===== src/rtl/shared_delay_scheduler.sv =====
// shared_delay_scheduler
//   Round-robin owner of a single prescaled countdown timer shared by
//   NUM_REQ requesters. One requester at a time is granted the timer. Its
//   requested delay (in prescaled ticks) is counted down, and a one-cycle
//   done pulse is returned to it when the count expires. If the owner drops
//   its request before expiry, the job is abandoned and no done pulse is
//   produced.
//
// Parameters
//   NUM_REQ   number of requesters (2..8)
//   DELAY_W   width of each requested delay, in ticks
//   PRESCALE  clk cycles per tick (1..2^24-1); 1 = tick every cycle
//
// Ports
//   clk        system clock, all logic on posedge
//   rst        synchronous active-high reset
//   req        level request per requester
//   delay_in   packed delays, slice i = delay_in[i*DELAY_W +: DELAY_W]
//   grant      one-hot owner of the timer, 0 when idle
//   done       one-cycle pulse to the owner on expiry
//   busy       high while a job is loaded, counting or completing
//   tick       prescaler tick, only pulses while counting
//   remaining  current countdown value, 0 when idle
module shared_delay_scheduler #(
  parameter int NUM_REQ  = 4,
  parameter int DELAY_W  = 16,
  parameter int PRESCALE = 1
) (
  input  logic                       clk,
  input  logic                       rst,
  input  logic [NUM_REQ-1:0]         req,
  input  logic [NUM_REQ*DELAY_W-1:0] delay_in,
  output logic [NUM_REQ-1:0]         grant,
  output logic [NUM_REQ-1:0]         done,
  output logic                       busy,
  output logic                       tick,
  output logic [DELAY_W-1:0]         remaining
);

  localparam int PTR_W = (NUM_REQ > 1) ? $clog2(NUM_REQ) : 1;
  localparam logic [23:0] PRESC_MAX = 24'(PRESCALE - 1);

  localparam logic [1:0] S_IDLE  = 2'd0;
  localparam logic [1:0] S_LOAD  = 2'd1;
  localparam logic [1:0] S_COUNT = 2'd2;
  localparam logic [1:0] S_DONE  = 2'd3;

  logic [1:0]         state;
  logic [PTR_W-1:0]   ptr;
  logic [PTR_W-1:0]   owner;
  logic [PTR_W-1:0]   pick_idx;
  logic               pick_valid;
  logic [PTR_W-1:0]   ptr_next;
  logic [23:0]        presc;
  logic [DELAY_W-1:0] owner_delay;

  // Cyclic first-set search starting at the round-robin pointer, so the
  // requester just after the previous owner gets the highest priority.
  always_comb begin
    int               tmp;
    logic [PTR_W-1:0] cand;
    pick_valid = 1'b0;
    pick_idx   = '0;
    tmp        = 0;
    cand       = '0;
    for (int i = 0; i < NUM_REQ; i++) begin
      tmp = int'(ptr) + i;
      if (tmp >= NUM_REQ) tmp = tmp - NUM_REQ;
      cand = PTR_W'(tmp);
      if (!pick_valid && req[cand]) begin
        pick_valid = 1'b1;
        pick_idx   = cand;
      end
    end
  end

  assign ptr_next    = (owner == PTR_W'(NUM_REQ - 1)) ? '0 : owner + 1'b1;
  assign owner_delay = delay_in[int'(owner)*DELAY_W +: DELAY_W];

  // Main FSM. tick is registered, so it is computed from the values the
  // prescaler and countdown will hold after this edge; it is suppressed once
  // the countdown has reached zero so a D-tick job yields exactly D pulses.
  always_ff @(posedge clk) begin
    if (rst) begin
      state     <= S_IDLE;
      grant     <= '0;
      done      <= '0;
      busy      <= 1'b0;
      tick      <= 1'b0;
      remaining <= '0;
      presc     <= '0;
      ptr       <= '0;
      owner     <= '0;
    end else begin
      done <= '0;
      tick <= 1'b0;
      case (state)
        S_IDLE: begin
          if (pick_valid) begin
            owner <= pick_idx;
            grant <= {{(NUM_REQ-1){1'b0}}, 1'b1} << pick_idx;
            busy  <= 1'b1;
            state <= S_LOAD;
          end
        end
        S_LOAD: begin
          if (!req[owner]) begin
            grant     <= '0;
            busy      <= 1'b0;
            remaining <= '0;
            presc     <= '0;
            ptr       <= ptr_next;
            state     <= S_IDLE;
          end else begin
            remaining <= owner_delay;
            presc     <= '0;
            tick      <= (owner_delay != '0) && (PRESC_MAX == 24'd0);
            state     <= S_COUNT;
          end
        end
        S_COUNT: begin
          if (!req[owner]) begin
            grant     <= '0;
            busy      <= 1'b0;
            remaining <= '0;
            presc     <= '0;
            ptr       <= ptr_next;
            state     <= S_IDLE;
          end else if (remaining == '0) begin
            done  <= grant;
            state <= S_DONE;
          end else if (presc == PRESC_MAX) begin
            presc     <= '0;
            remaining <= remaining - 1'b1;
            tick      <= (remaining != DELAY_W'(1)) && (PRESC_MAX == 24'd0);
          end else begin
            presc <= presc + 24'd1;
            tick  <= ((presc + 24'd1) == PRESC_MAX);
          end
        end
        S_DONE: begin
          grant <= '0;
          busy  <= 1'b0;
          ptr   <= ptr_next;
          state <= S_IDLE;
        end
        default: begin
          state <= S_IDLE;
        end
      endcase
    end
  end

endmodule


===== config.mk =====
export PLATFORM = asap7
export DESIGN_NAME = shared_delay_scheduler
export DESIGN_NICKNAME = d
export VERILOG_FILES = /design/src/rtl/shared_delay_scheduler.sv
export SDC_FILE = /design/constraint.sdc
export NUM_CORES = 1
export LEC_CHECK = 0
export BUFFER_PORTS_ARGS = -buffer_cell BUFx2_ASAP7_75t_R
export CAP_MARGIN = 20
export CORE_UTILIZATION = 52
export CORNER = BC
export CTS_BUF_LIST = BUFx4_ASAP7_75t_R BUFx8_ASAP7_75t_R
export CTS_CLUSTER_DIAMETER = 50
export DETAILED_ROUTE_END_ITERATION = 10
export GPL_TIMING_DRIVEN = 0
export PLACE_DENSITY_LB_ADDON = 0.08
export SYNTH_ARGS = -nofsm -noshare
export SYNTH_HDL_FRONTEND = slang
export SYNTH_SLANG_ARGS = --single-unit
export TNS_END_PERCENT = 100

===== constraint.sdc =====
# times in ps, capacitances in fF
create_clock -name clk -period 240 [get_ports clk]
set_input_delay 48 -clock clk [delete_from_list [all_inputs] [get_ports clk]]
set_output_delay 48 -clock clk [all_outputs]
set_load 3 [all_outputs]

=== After elaboration in Yosys (flattened, before gate mapping) ===
Index checks and enable logic that the tools add are counted.

* Bits in registers: 56
* Logic and storage cells: 114
* Bits of input ports: 70
* Output and inout bits: 26

* Order comparisons: 9
* Shift operators: 2
* Bitwise logic cells: 3
* Equality and inequality tests: 10
* $add $sub $neg: 10
* Muxes and demuxes: 50
* Reductions and logical operators: 21

{| class="wikitable"
|+ Operator list
! operator !! number
|-
| $mux 24 || 3
|-
| $mux 16 || 4
|-
| $shiftx 64x7->16 || 1
|-
| $logic_not 24->1 || 2
|-
| $pmux 24 s2 || 1
|-
| $pmux 16 s2 || 1
|-
| $mux 2 || 14
|-
| $add 24x1->24 const B || 1
|-
| $logic_not 16->1 || 1
|-
| $ne 16x1->1 const B || 1
|-
| $reduce_bool 16->1 || 1
|-
| $sub 16x1->16 const B || 1
|-
| $lt 2x3->1 const B || 5
|-
| $mux 1 || 15
|-
| $pmux 4 s3 || 1
|-
| $bmux 1 s2 || 5
|-
| $reduce_and 2->1 || 5
|-
| $ge 3x3->1 const B || 3
|-
| $ne 3x3->1 const B || 3
|-
| $mux 4 || 2
|-
| $pmux 2 s4 || 1
|-
| $sub 2x1->2 const B || 4
|-
| $add 2x2->3 const B || 2
|-
| $eq 2x2->1 const B || 3
|-
| 17 further kinds || 25
|}

=== Depth between registers and ports, before layout ===
Gate-level depths: netlist of run 1.

* Word-level depth: 17
* Gate-level depth with buffers: 9
* Mapped depth without buffers: 6

=== Worst setup path before layout of run 1 ===
Ideal clock, no wire load.

* Kind: reg-to-reg
* Start point: register remaining[1]
* End point: register presc[20]
* Stages on the path, launching flop included: 9
* Setup time: 15.0 ps
* Arrival: 219.5 ps
* Path slack: 5.4 ps
* Path buffers: 2
* Required time: 225.0 ps
* Period minus slack after synthesis: 234.6 ps
* Cells stage by stage: DFFHQNx1 -> AND4x1 -> BUFx3 -> AND3x1 -> AND2x2 -> AO21x2 -> BUFx3 -> AO32x1 -> OA21x2

* Longest elaborated chain between the ends: 3

{| class="wikitable"
|+ RTL lines
! element !! RTL line !! RTL
|-
| start, declared || 37 || <nowiki>output logic [DELAY_W-1:0] remaining</nowiki>
|-
| start signal, assigned || 115 || <nowiki>remaining <= owner_delay;</nowiki>
|-
| start signal, assigned || 134 || <nowiki>remaining <= remaining - 1'b1;</nowiki>
|-
| $logic_not 16->1 || 129 || <nowiki>end else if (remaining == '0) begin</nowiki>
|-
| $ne 3x3->1 (no line) || - ||
|-
| $reduce_and 2->1 (no line) || - ||
|-
| end signal, assigned || 137 || <nowiki>presc <= presc + 24'd1;</nowiki>
|-
| end, declared || 54 || <nowiki>logic [23:0] presc;</nowiki>
|}

No other way between the ends.
A chain may end at the register's enable or synchronous reset.

=== Worst setup path in the final report of run 1 ===
* Start point: register presc[2]
* End point: register presc[23]

* Longest elaborated chain between the ends: 5
* Elaborated cells on any way between the ends: 6
* Classes of those cells: add/sub: 1; mux: 4; reduce/logical: 1

{| class="wikitable"
|+ RTL lines
! element !! RTL line !! RTL
|-
| $add 24x1->24 or $logic_not 24->1 (tied branches) || 137, 132 ||
|-
| $mux 24 (*) || 132 || <nowiki>end else if (presc == PRESC_MAX) begin</nowiki>
|-
| $mux 24 (*) || 129 ||
|-
| $mux 24 (*) || 122 || <nowiki>if (!req[owner]) begin</nowiki>
|-
| $pmux 24 s2 (*) || 97 || <nowiki>case (state)</nowiki>
|}

Mark *: on every way between the ends. The rest lies on a longest branch, timed or not. The select of a mux whose other input is x is not followed.

==> results of run 1 <==
-- power groups by stage --
| stage | Clock (uW) | Combinational, uW | Sequential [uW] |
|---|---|---|---|
| after floorplan | 0 | 1050 | 527 |
| after global placement | 0 | 1210 | 535 |
| after detailed placement | 0 | 1220 | 536 |
| after CTS | 191 | 1250 | 514 |
| after global routing | 201 | 1310 | 519 |
| final | 192 | 1260 | 515 |
-- registers in the layout, summed over array words and instances, names as in the netlist --
| name | cells |
|---|---|
| done | 4 |
| ptr | 2 |
| tick | 1 |
| busy | 1 |
| grant | 4 |
| presc | 24 |
| state | 2 |
| remaining | 16 |
| owner | 2 |
-- metrics by stage --
| step | total power, uW | utilization | setup TNS [ps] | instances | hold slack [ps] |
|---|---|---|---|---|---|
| 2_1_floorplan | 1570 | - | 0 | 520 | 38.2 |
| 3_3_place_gp | 1750 | 0.613 | -48.8 | 692 | 40.0 |
| 3_5_place_dp | 1760 | 0.613 | -69.5 | 692 | 40.3 |
| 4_1_cts | 1950 | 0.623 | 0 | 703 | 25.9 |
| 5_1_grt | 2030 | 0.625 | 0 | 703 | 26.3 |
| 6_report | 1970 | 0.625 | 0 | 703 | 26.2 |
-- critical path, stage by stage (launching register included) --
cell and delay, ps:
DFFHQNx1 53, OR4x1 41, OR3x1 26, BUFx6f 16
OR5x1 36, OR2x2 23, AND3x1 14, AO221x2 24
-- per-layer routing --
metal	GRT usage	part of all wire
M3	0.212	0.49
M4	0.0376	0.099
M5	0.0290	0.035
M2	0.229	0.37
M6	0	0
M7	0	0
-- timing repair --
| action | 4_1_cts | 5_1_grt |
|---|---|---|
| cloned | 0 | 0 |
| setup buffers | 3 | 0 |
| pin swaps | 1 | 2 |
| hold endpoints to repair | 0 | 0 |
| gates resized for setup | 4 | 7 |
| endpoints found under the setup margin | 10 | 24 |
-- logic make-up after synthesis --
kind of cell	after synthesis	share of synthesized area
AOI/OAI and AO/OA	151	0.294
xor gates and xnor gates	15	0.0402
buffers and inverters	107	0.0969
DFF	56	0.273
and+or+nand+nor	191	0.296
-- path summary, 6_finish.rpt --
| kind | start | end | slack [ps] |
|---|---|---|---|
| max reg2reg | presc[2]$_SDFFE_PP0P_ | presc[23]$_SDFFE_PP0P_ | 2 |
| min | rst | presc[6]$_SDFFE_PP0P_ | 26 |
| min reg2reg | grant[2]$_SDFFE_PP0P_ | done[2]$_SDFF_PP0_ | 40 |
| max | presc[2]$_SDFFE_PP0P_ | presc[23]$_SDFFE_PP0P_ | 2 |
-- layout by cell type (no fill, tap or decap), types with 4 or more instances in the layout --
| cell type | netlist | final |
|---|---|---|
| OAI22x1 | 9 | 9 |
| OR2x2 | 13 | 13 |
| OA211x2 | 43 | 43 |
| DFFHQNx1 | 56 | 53 |
| OAI21x1 | 17 | 17 |
| OR5x1 | 8 | 8 |
| OR4x1 | 10 | 10 |
| BUFx3 | 6 | 9 |
| AND4x1 | 14 | 13 |
| OR3x1 | 20 | 20 |
| BUFx2 | 22 | 115 |
| INVx1 | 76 | 76 |
| XNOR2x2 | 12 | 12 |
| AND5x1 | 4 | 4 |
| OA21x2 | 23 | 23 |
| AOI21x1 | 10 | 10 |
| AND3x1 | 22 | 20 |
| NAND2x1 | 50 | 50 |
| AO32x1 | 6 | 6 |
| AO221x1 | 9 | 9 |
| BUFx4 | 0 | 6 |
| AND2x2 | 27 | 27 |
| AO21x1 | 23 | 23 |
| NOR2x1 | 19 | 19 |
-- final cells by class --
cell class                      count  area share
Multi-Input combinational cell    357       0.539
Sequential cell                    56       0.233
Timing Repair Buffer               97       0.101
Inverter                           77      0.0483
Buffer                             30      0.0350
Tap cell                           78      0.0323
Clock buffer                        6     0.00870
Clock inverter                      2     0.00269
==> metrics.md, run 1 <==
| Metric | Value |
|---|---|
| RSZ-0062 raised after global routing | `no` |
| Total Die Area | `162 sq um` |
| Syn nets | `590` |
| Cell taking the most area after synthesis | `DFFHQNx1` |
| Hold Crit Depth | `3` |
| CTS tree | `built` |
| Power Density | `28,000 nW/um^2` |
| Die H | `12.7 microns` |
| Final cycle utilization of the critical path | `0.993` |
| R2R depth | `7` |
| DR WL M3 | `680 microns` |
| Register area share after synthesis | `0.273` |
| Synth top area share | `0.273` |
| Worst-Skew Late Latency | `47 ps` |
| Type of origin of the critical path | `register` |
| Synth unique cells | `36` |
| Register Area | `16.4 sq um` |
| Largest net degree at the start of global routing | `18` |
| First-pass GRT wire length | `2240 microns` |
| Synth Flop Type | `DFFHQNx1` |
| Initial Util | `0.532` |
| Pint | `1140 uW` |
| Worst-path fanout max | `10` |
| Critical path type | `register to register` |
| DP Wirelength | `1100 microns` |
| CTS H-tree lvls | `2` |
| Setup WS pre-CTS | `-11.9 ps` |
| Initial detailed-routing violation count | `110` |
| Asr flop ratio synth | `0` |
| Via count | `5,046` |
| Setup WS post-layout | `1.80 ps` |
| Crit path time final | `238 ps` |
| Net Sw Frac | `0.419` |
| Syn avg cell area | `0.115 sq um` |
| Multi-input logic area | `38.0 sq um` |
| Leakage | `0.0453 uW` |
| Die Width | `12.7 microns` |
| DRC violations left | `0` |
| Sinks on Clock Net | `56` |
| WP data arrival | `284 ps` |
| Drt first pass iters | `4` |
| Number of hold violations in the final report | `0` |
| Cells after Synth | `520` |
| Fraction of layout instances using a drive strength above 1 | `0.430` |
| Final Max Slew Viols | `0` |
| Total congestion overflow | `0` |
| Routed Antenna Nets | `0` |
| Drt via density | `7.18` |
| Placed cell areas | `69.0 sq um` |
| Vias in the first global route | `4,782` |
| Worst hold path type | `input port to register` |
| WL M4 | `137 microns` |
| Clock network power share | `0.097` |
| Slew HR | `0.843` |
| Total CTS buffers | `5` |
| Synth area leaders | `DFFHQNx1, OA211x2, NAND2x1, INVx1, AND2x2` |
| Area Overhead vs Synth | `17.6%` |
| Endpoint type of the worst setup path | `register` |
| Mapped Area | `59.9 sq um` |
| Worst path required time | `286 ps` |
| Most frequent cell after synthesis | `INVx1` |
| Inserted Diodes | `0` |
| Tot GR Track Use | `0.104` |
| NetSw | `826 uW` |
| GP Congestion | `0.566` |
| Fin nets | `694` |
| Max-cap violation count | `0` |
| Clk slew on worst S/H paths | `25 ps` |
| Fmax | `4200 MHz` |
| Hold_buf cts | `0` |
| Seq cells post-synth | `56` |
| Final setup fails | `0` |
| Combinational share of power | `0.641` |
| Measured slew at the worst slew-check pin | `50.1 ps` |
| M2 WL | `520 microns` |
| Average wire per standard cell | `1.97 microns` |
| Cell area after layout | `70.4 sq um` |
| Sequential cell fraction of total power | `0.261` |
| CORE AREA | `113 sq um` |
| Post-synth top cells | `INVx1, DFFHQNx1, NAND2x1` |
| Port Buf Inserts | `94` |
| Top-level port count | `96` |
| Layout fillers | `660` |
| Row count | `39` |
| Clock Tree Root | `BUFx4` |
| CTS Buffer Depth | `2` |
| Final WL | `1390 microns` |
| Yosys warning count | `1` |
| Final Skew | `4.43 ps` |
| Peak VDD IR | `9.67 mV` |
| Outcome | `complete, no violations` |
No activity file was read; power rests on OpenSTA's default activity.
==> run 2, diff against run 1 <==
--- a/config.mk
+++ b/config.mk
@@ -7,9 +7,9 @@
 export LEC_CHECK = 0
 export BUFFER_PORTS_ARGS = -buffer_cell BUFx2_ASAP7_75t_R
 export CAP_MARGIN = 20
-export CORE_UTILIZATION = 52
+export CORE_UTILIZATION = 51
 export CORNER = BC
-export CTS_BUF_LIST = BUFx4_ASAP7_75t_R BUFx8_ASAP7_75t_R
+export CTS_BUF_LIST = BUFx4_ASAP7_75t_R BUFx8_ASAP7_75t_R BUFx16f_ASAP7_75t_R
 export CTS_CLUSTER_DIAMETER = 50
 export DETAILED_ROUTE_END_ITERATION = 10
 export GPL_TIMING_DRIVEN = 0
==> run 2 against run 1 <==
  * First-iteration DRC count decreased by 33%
  * Total power increased by 1.7%
  * Global-route usage decreased by 0.23 points
  * Clock-buffer cell count increased by 2
  * Via count increased by 0.12%
  * Combinational power about the same
  * Non-clock buffer count increased by 1
  * Fmax increased by 0.80%
  * Flip-flop and latch count unchanged
  * Sequential share of layout area decreased by 0.090 points
  * Critical path depth increased by 1
==> metrics.md, run 2 (same netlist as run 1, synthesis figures left out) <==
| Metric | Value |
|---|---|
| Drt first pass iters | `4 (unchanged)` |
| Net Sw Frac | `0.406 (-0.0130)` |
| Outcome | `complete, no violations` |
| Die Width | `12.8 microns (+0.82%)` |
| Clock Tree Root | `BUFx4` |
| Final cycle utilization of the critical path | `0.985 (-0.00784)` |
| DR WL M3 | `670 microns (-1.5%)` |
| WP data arrival | `275 ps (-10 ps)` |
| Final Skew | `3.30 ps (-1.13 ps)` |
| Inserted Diodes | `0 (unchanged)` |
| DP Wirelength | `1100 microns (-0.22%)` |
| M2 WL | `514 microns (-1.2%)` |
| Slew HR | `0.841 (-0.00229)` |
| Final setup fails | `0 (unchanged)` |
| CORE AREA | `114 sq um (+1.0%)` |
| Worst-path fanout max | `10 (unchanged)` |
| Most flop-heavy register | `presc` |
| Power Density | `28,300 nW/um^2 (+1.3%)` |
| Total CTS buffers | `5 (unchanged)` |
| Measured slew at the worst slew-check pin | `50.9 ps (+0.733 ps)` |
| Final WL | `1380 microns (-0.36%)` |
| Vias in the first global route | `4,678 (-2.2%)` |
| Number of hold violations in the final report | `0 (unchanged)` |
| Worst hold path type | `input port to register` |
| Type of origin of the critical path | `register` |
| Fmax | `4230 MHz (+0.80%)` |
| Slowest cell on crit path | `DFFHQNx2` |
| Total Die Area | `165 sq um (+1.7%)` |
| Largest registers | `presc: 24 flops, remaining: 16 flops` |
| CP max stage delay | `48 ps (-4 ps)` |
| Max-cap violation count | `0 (unchanged)` |
| Setup TNS | `0 ps (unchanged)` |
| Pint | `1190 uW (+4.0%)` |
| Fin nets | `695 (+0.14%)` |
| DRC violations left | `0 (unchanged)` |
| Critical path type | `register to register` |
| Commonest non-fill, non-tap cell in the layout | `BUFx2` |
| Tot GR Track Use | `0.102 (-0.00225)` |
| Port Buf Inserts | `94 (unchanged)` |
| NetSw | `814 uW (-1.4%)` |
| Top-level port count | `96 (unchanged)` |
| Area Overhead vs Synth | `18.2%` |
| Row count | `39 (unchanged)` |
| Peak VDD IR | `8.23 mV (-15%)` |
| Leakage | `0.0458 uW (+1.1%)` |
| Worst path required time | `278 ps (-8 ps)` |
| Combinational share of power | `0.624 (-0.017)` |
| RSZ-0062 raised after global routing | `yes` |
| Final Max Slew Viols | `0 (unchanged)` |
| Routed Antenna Nets | `0 (unchanged)` |
| Die H | `12.8 microns (+0.82%)` |
| CTS tree | `built` |
| Crit path time final | `236 ps (-1.88 ps)` |
| Total congestion overflow | `0 (unchanged)` |
| WL M4 | `143 microns (+4.4%)` |
| First-pass GRT wire length | `2190 microns (-2.3%)` |
| Most frequent cells in the layout | `BUFx2, INVx1, DFFHQNx1` |
| Endpoint type of the worst setup path | `register` |
| Initial Util | `0.526 (-0.00532)` |
| Max reg flops | `24 (unchanged)` |
| GP Congestion | `0.581 (+2.7%)` |
| Clock network power share | `0.117 (+0.020)` |
| Average wire per standard cell | `1.96 microns (-0.50%)` |
| Power consumption | `2000 uW (+1.7%)` |
| Fraction of layout instances using a drive strength above 1 | `0.431 (+0.000910)` |
| CTS Buffer Depth | `2 (unchanged)` |
| Drt via density | `7.18 (about the same)` |
| Largest net degree at the start of global routing | `17 (-1)` |
| Sinks on Clock Net | `56 (unchanged)` |
| Via count | `5,052 (+0.12%)` |
| Initial detailed-routing violation count | `74 (-33%)` |
| Sequential cell fraction of total power | `0.259 (-0.002)` |
| Clk slew on worst S/H paths | `24 ps (-2 ps)` |
| CP Cell Sequence | `AND4x1 > BUFx3 > AND3x2 > AND2x2 > AO21x2 > BUFx4f > AO32x1 > OA21x2` |
| Worst-Skew Late Latency | `46 ps (about the same)` |
| CTS H-tree lvls | `2 (unchanged)` |
-- run 2: final cells by class --
class / instances / area [sq um]
inverters: 77 / 3.40
repair buffers: 98 / 7.20
clock buffers: 8 / 1.11
plain buffers: 30 / 2.51
well taps: 78 / 2.27
multi-input cells: 357 / 37.9
fillers: 679 / 43.0
flip-flops and latches: 56 / 16.4
-- run 2: per-layer routing --
layer,track usage,share of wire
M2,0.218,0.37
M3,0.203,0.48
M4,0.0457,0.10
M5,0.0316,0.038
M6,0,0
M7,0,0
-- run 2: final timing paths --
check	slack, ps	end	from	cells past startpoint
max	4	presc[20]$_SDFFE_PP0P_	remaining[0]$_SDFFE_PP0P_	8
min reg2reg	39	done[2]$_SDFF_PP0_	grant[2]$_SDFFE_PP0P_	1
max reg2reg	4	presc[20]$_SDFFE_PP0P_	remaining[0]$_SDFFE_PP0P_	8
min	28	presc[6]$_SDFFE_PP0P_	rst	3
-- run 2: power groups by stage --
stage	Sequential, uW	Clock, uW	Combinational, uW
after floorplan	527	0	1050
after global placement	535	0	1210
after detailed placement	536	0	1220
after CTS	519	236	1230
after global routing	525	245	1300
final	519	235	1250
-- run 2: repair_timing --
item / 4_1_cts / 5_1_grt
gates resized for setup: 5 / 7
pin swaps: 1 / 1
hold buffers: 0 / 0
hold endpoints to repair: 0 / 0
setup endpoints to repair: 15 / 22
setup buffers: 1 / 3
-- run 2: worst max-delay path, delay by kind of cell (launching register included) --
kind / cells / cell delay [ps]
AND/OR/NAND/NOR: 3 / 74
AO/OA/AOI/OAI: 3 / 61
flip-flops: 1 / 48
buffers and inverters: 2 / 40
-- run 2: stage by stage --
step	instances	worst slack, ps	hold WS [ps]	instance area, sq um	utilization
final	704	3.68	27.7	70.7	0.622
after global routing	704	-0.129	26.3	70.7	0.622
after CTS	701	0.585	26.2	70.3	0.618
after detailed placement	692	-11.5	40.7	69.0	0.607
after global placement	692	-10.2	40.3	69.0	0.607
after floorplan	520	5.45	38.2	59.9	-
==> run 3, diff against run 2 <==
--- a/config.mk
+++ b/config.mk
@@ -7,12 +7,12 @@
 export LEC_CHECK = 0
 export BUFFER_PORTS_ARGS = -buffer_cell BUFx2_ASAP7_75t_R
 export CAP_MARGIN = 20
-export CORE_UTILIZATION = 51
+export CORE_UTILIZATION = 52
 export CORNER = BC
-export CTS_BUF_LIST = BUFx4_ASAP7_75t_R BUFx8_ASAP7_75t_R BUFx16f_ASAP7_75t_R
-export CTS_CLUSTER_DIAMETER = 50
+export CTS_BUF_LIST = BUFx2_ASAP7_75t_R BUFx4_ASAP7_75t_R BUFx8_ASAP7_75t_R
 export DETAILED_ROUTE_END_ITERATION = 10
 export GPL_TIMING_DRIVEN = 0
+export HOLD_SLACK_MARGIN = 10.0
 export PLACE_DENSITY_LB_ADDON = 0.08
 export SYNTH_ARGS = -nofsm -noshare
 export SYNTH_HDL_FRONTEND = slang
==> run 3 against run 2 <==
  * Die area is 1.6% lower
  * Critical endpoint is now presc[23]$_SDFFE_PP0P_
  * Sequential share of layout area is 0.099 points higher
  * Clock skew is 1.0 ps higher
  * Worst hold slack worse by 0.82 ps
  * Global-route usage is 0.23 points higher
  * Largest power group unchanged
  * Largest cell class unchanged
==> metrics.md, run 3 (same netlist as run 1, synthesis figures left out) <==
| Metric | Value |
|---|---|
| Total Die Area | `162 sq um (-1.6%)` |
| Placed cell areas | `69.0 sq um (unchanged)` |
| Vias in the first global route | `4,798 (+2.6%)` |
| Fmax | `4190 MHz (-0.94%)` |
| CORE AREA | `113 sq um (-1.0%)` |
| Number of hold violations in the final report | `0 (unchanged)` |
| Largest net degree at the start of global routing | `18 (+1)` |
| NetSw | `826 uW (+1.4%)` |
| CTS Buffer Depth | `2 (unchanged)` |
| Final Skew | `4.34 ps (+1.04 ps)` |
| Slew HR | `0.845 (+0.00401)` |
| Fin nets | `694 (-0.14%)` |
| Fin util | `0.625 (+0.00305)` |
| Via count | `5,013 (-0.77%)` |
| Inserted Diodes | `0 (unchanged)` |
| First-pass GRT wire length | `2250 microns (+2.4%)` |
| Clock network power share | `0.095 (-0.022)` |
| Final Max Slew Viols | `0 (unchanged)` |
| Commonest non-fill, non-tap cell in the layout | `BUFx2` |
| Most flop-heavy register | `presc` |
| R2R depth | `7 (-1)` |
| CTS tree | `built` |
| Port Buf Inserts | `94 (unchanged)` |
| DP Wirelength | `1100 microns (+0.22%)` |
| Max-cap violation count | `0 (unchanged)` |
| Drt via density | `7.13 (-0.63%)` |
| CP Launch Point | `presc[2]$_SDFFE_PP0P_` |
| Total CTS buffers | `5 (unchanged)` |
| Hold Crit Depth | `3 (unchanged)` |
| Sequential cell fraction of total power | `0.262 (+0.003)` |
| Pint | `1140 uW (-4.2%)` |
| WP data arrival | `284 ps (+10 ps)` |
| RR Startpoint | `presc[2]$_SDFFE_PP0P_` |
| Tot GR Track Use | `0.104 (+0.00234)` |
| DRC violations left | `0 (unchanged)` |
| Type of origin of the critical path | `register` |
| Initial detailed-routing violation count | `100 (+35%)` |
| Area Overhead vs Synth | `17.6%` |
| Final cycle utilization of the critical path | `0.994 (+0.00933)` |
| Hold path start | `rst` |
| Placed instance count | `692 (unchanged)` |
| Peak VDD IR | `9.65 mV (+17%)` |
| Die H | `12.7 microns (-0.82%)` |
| Net Sw Frac | `0.420 (+0.0139)` |
| Max reg flops | `24 (unchanged)` |
| Largest registers | `presc: 24 flops, remaining: 16 flops` |
| Row count | `39 (unchanged)` |
| RSZ-0062 raised after global routing | `no` |
| Combinational share of power | `0.643 (+0.019)` |
| Endpoint type of the worst setup path | `register` |
| Worst-path fanout max | `10 (unchanged)` |
| Crit path time final | `239 ps (+2.24 ps)` |
| Leakage | `0.0453 uW (-1.1%)` |
| Setup WS post-layout | `1.44 ps (-2.24 ps)` |
| Fraction of layout instances using a drive strength above 1 | `0.430 (-0.000910)` |
| Final setup fails | `0 (unchanged)` |
| Measured slew at the worst slew-check pin | `49.6 ps (-1.28 ps)` |
| GP Congestion | `0.566 (-2.6%)` |
| Worst-Skew Late Latency | `47 ps (about the same)` |
| Outcome | `complete, no violations` |
| CTS H-tree lvls | `2 (unchanged)` |
| Drt first pass iters | `4 (unchanged)` |
| Top-level port count | `96 (unchanged)` |
| Setup WS pre-CTS | `-11.9 ps (-0.380 ps)` |
| Setup TNS | `0 ps (unchanged)` |
| Power Density | `27,900 nW/um^2 (-1.4%)` |
| Cell area after layout | `70.4 sq um (-0.52%)` |
| Die Width | `12.7 microns (-0.82%)` |
| Routed Antenna Nets | `0 (unchanged)` |
| Clk slew on worst S/H paths | `25 ps (about the same)` |
| Final WL | `1390 microns (+0.22%)` |
| Critical path type | `register to register` |
| Average wire per standard cell | `1.97 microns (+0.36%)` |
| Total congestion overflow | `0 (unchanged)` |
| Sinks on Clock Net | `56 (unchanged)` |
| Clock Tree Root | `BUFx4` |
| Initial Util | `0.532 (+0.00532)` |
| Layout fillers | `662 (-2.5%)` |
| Most frequent cells in the layout | `BUFx2, INVx1, DFFHQNx1` |
| Final std cells w/o fill | `703 (-0.14%)` |
| Worst path required time | `286 ps (+8 ps)` |
| Worst hold path type | `input port to register` |
-- run 3: layer usage --
layer / wire (microns) / vias to the layer above / track usage
M1: - / 2036 / -
M2: 515 / 2614 / 0.229
M3: 684 / 308 / 0.212
M4: 136 / 55 / 0.0376
M5: 48 / 0 / 0.0290
M6: 0 / 0 / 0
M7: 0 / - / 0
-- run 3: path summary, 6_finish.rpt --
path | endpoint | slack [ps]
min reg2reg | done[2]$_SDFF_PP0_ | 40
max reg2reg | presc[23]$_SDFFE_PP0P_ | 1
max | presc[23]$_SDFFE_PP0P_ | 1
min | presc[6]$_SDFFE_PP0P_ | 27
-- run 3: power groups by stage --
stage | Combinational, uW | Clock (uW) | Sequential [uW]
after CTS | 1250 | 187 | 514
final | 1260 | 187 | 515
after floorplan | 1050 | 0 | 527
after global routing | 1310 | 196 | 519
after global placement | 1210 | 0 | 535
after detailed placement | 1220 | 0 | 536
-- run 3: cell type report --
cell class              count  area, sq um  share of cell area
clock buffers               6        0.583             0.00829
well taps                  78         2.27              0.0323
clock inverters             2        0.190             0.00269
multi-input cells         357         38.0               0.540
flip-flops and latches     56         16.4               0.233
inverters                  77         3.40              0.0483
repair buffers             97         7.12               0.101
plain buffers              30         2.46              0.0350
-- run 3: repair_timing --
action | CTS | global route
setup buffers | 3 | 0
gates resized for setup | 4 | 7
pin swaps | 1 | 2
hold buffers | 0 | 0
setup endpoints to repair | 10 | 24
-- run 3: worst max-delay path, stage by stage (launching register included) --
cell      delay, ps
DFFHQNx1         52
OR4x1            41
OR3x1            26
BUFx6f           16
OR5x1            36
OR2x2            23
AND3x1           14
AO221x2          24
-- run 3: per-stage QoR --
step / hold slack (ps) / total power, uW
after floorplan: 38.2 / 1570
after global placement: 40.0 / 1750
after detailed placement: 40.3 / 1760
after CTS: 25.9 / 1950
after global routing: 26.3 / 2030
final: 26.9 / 1970
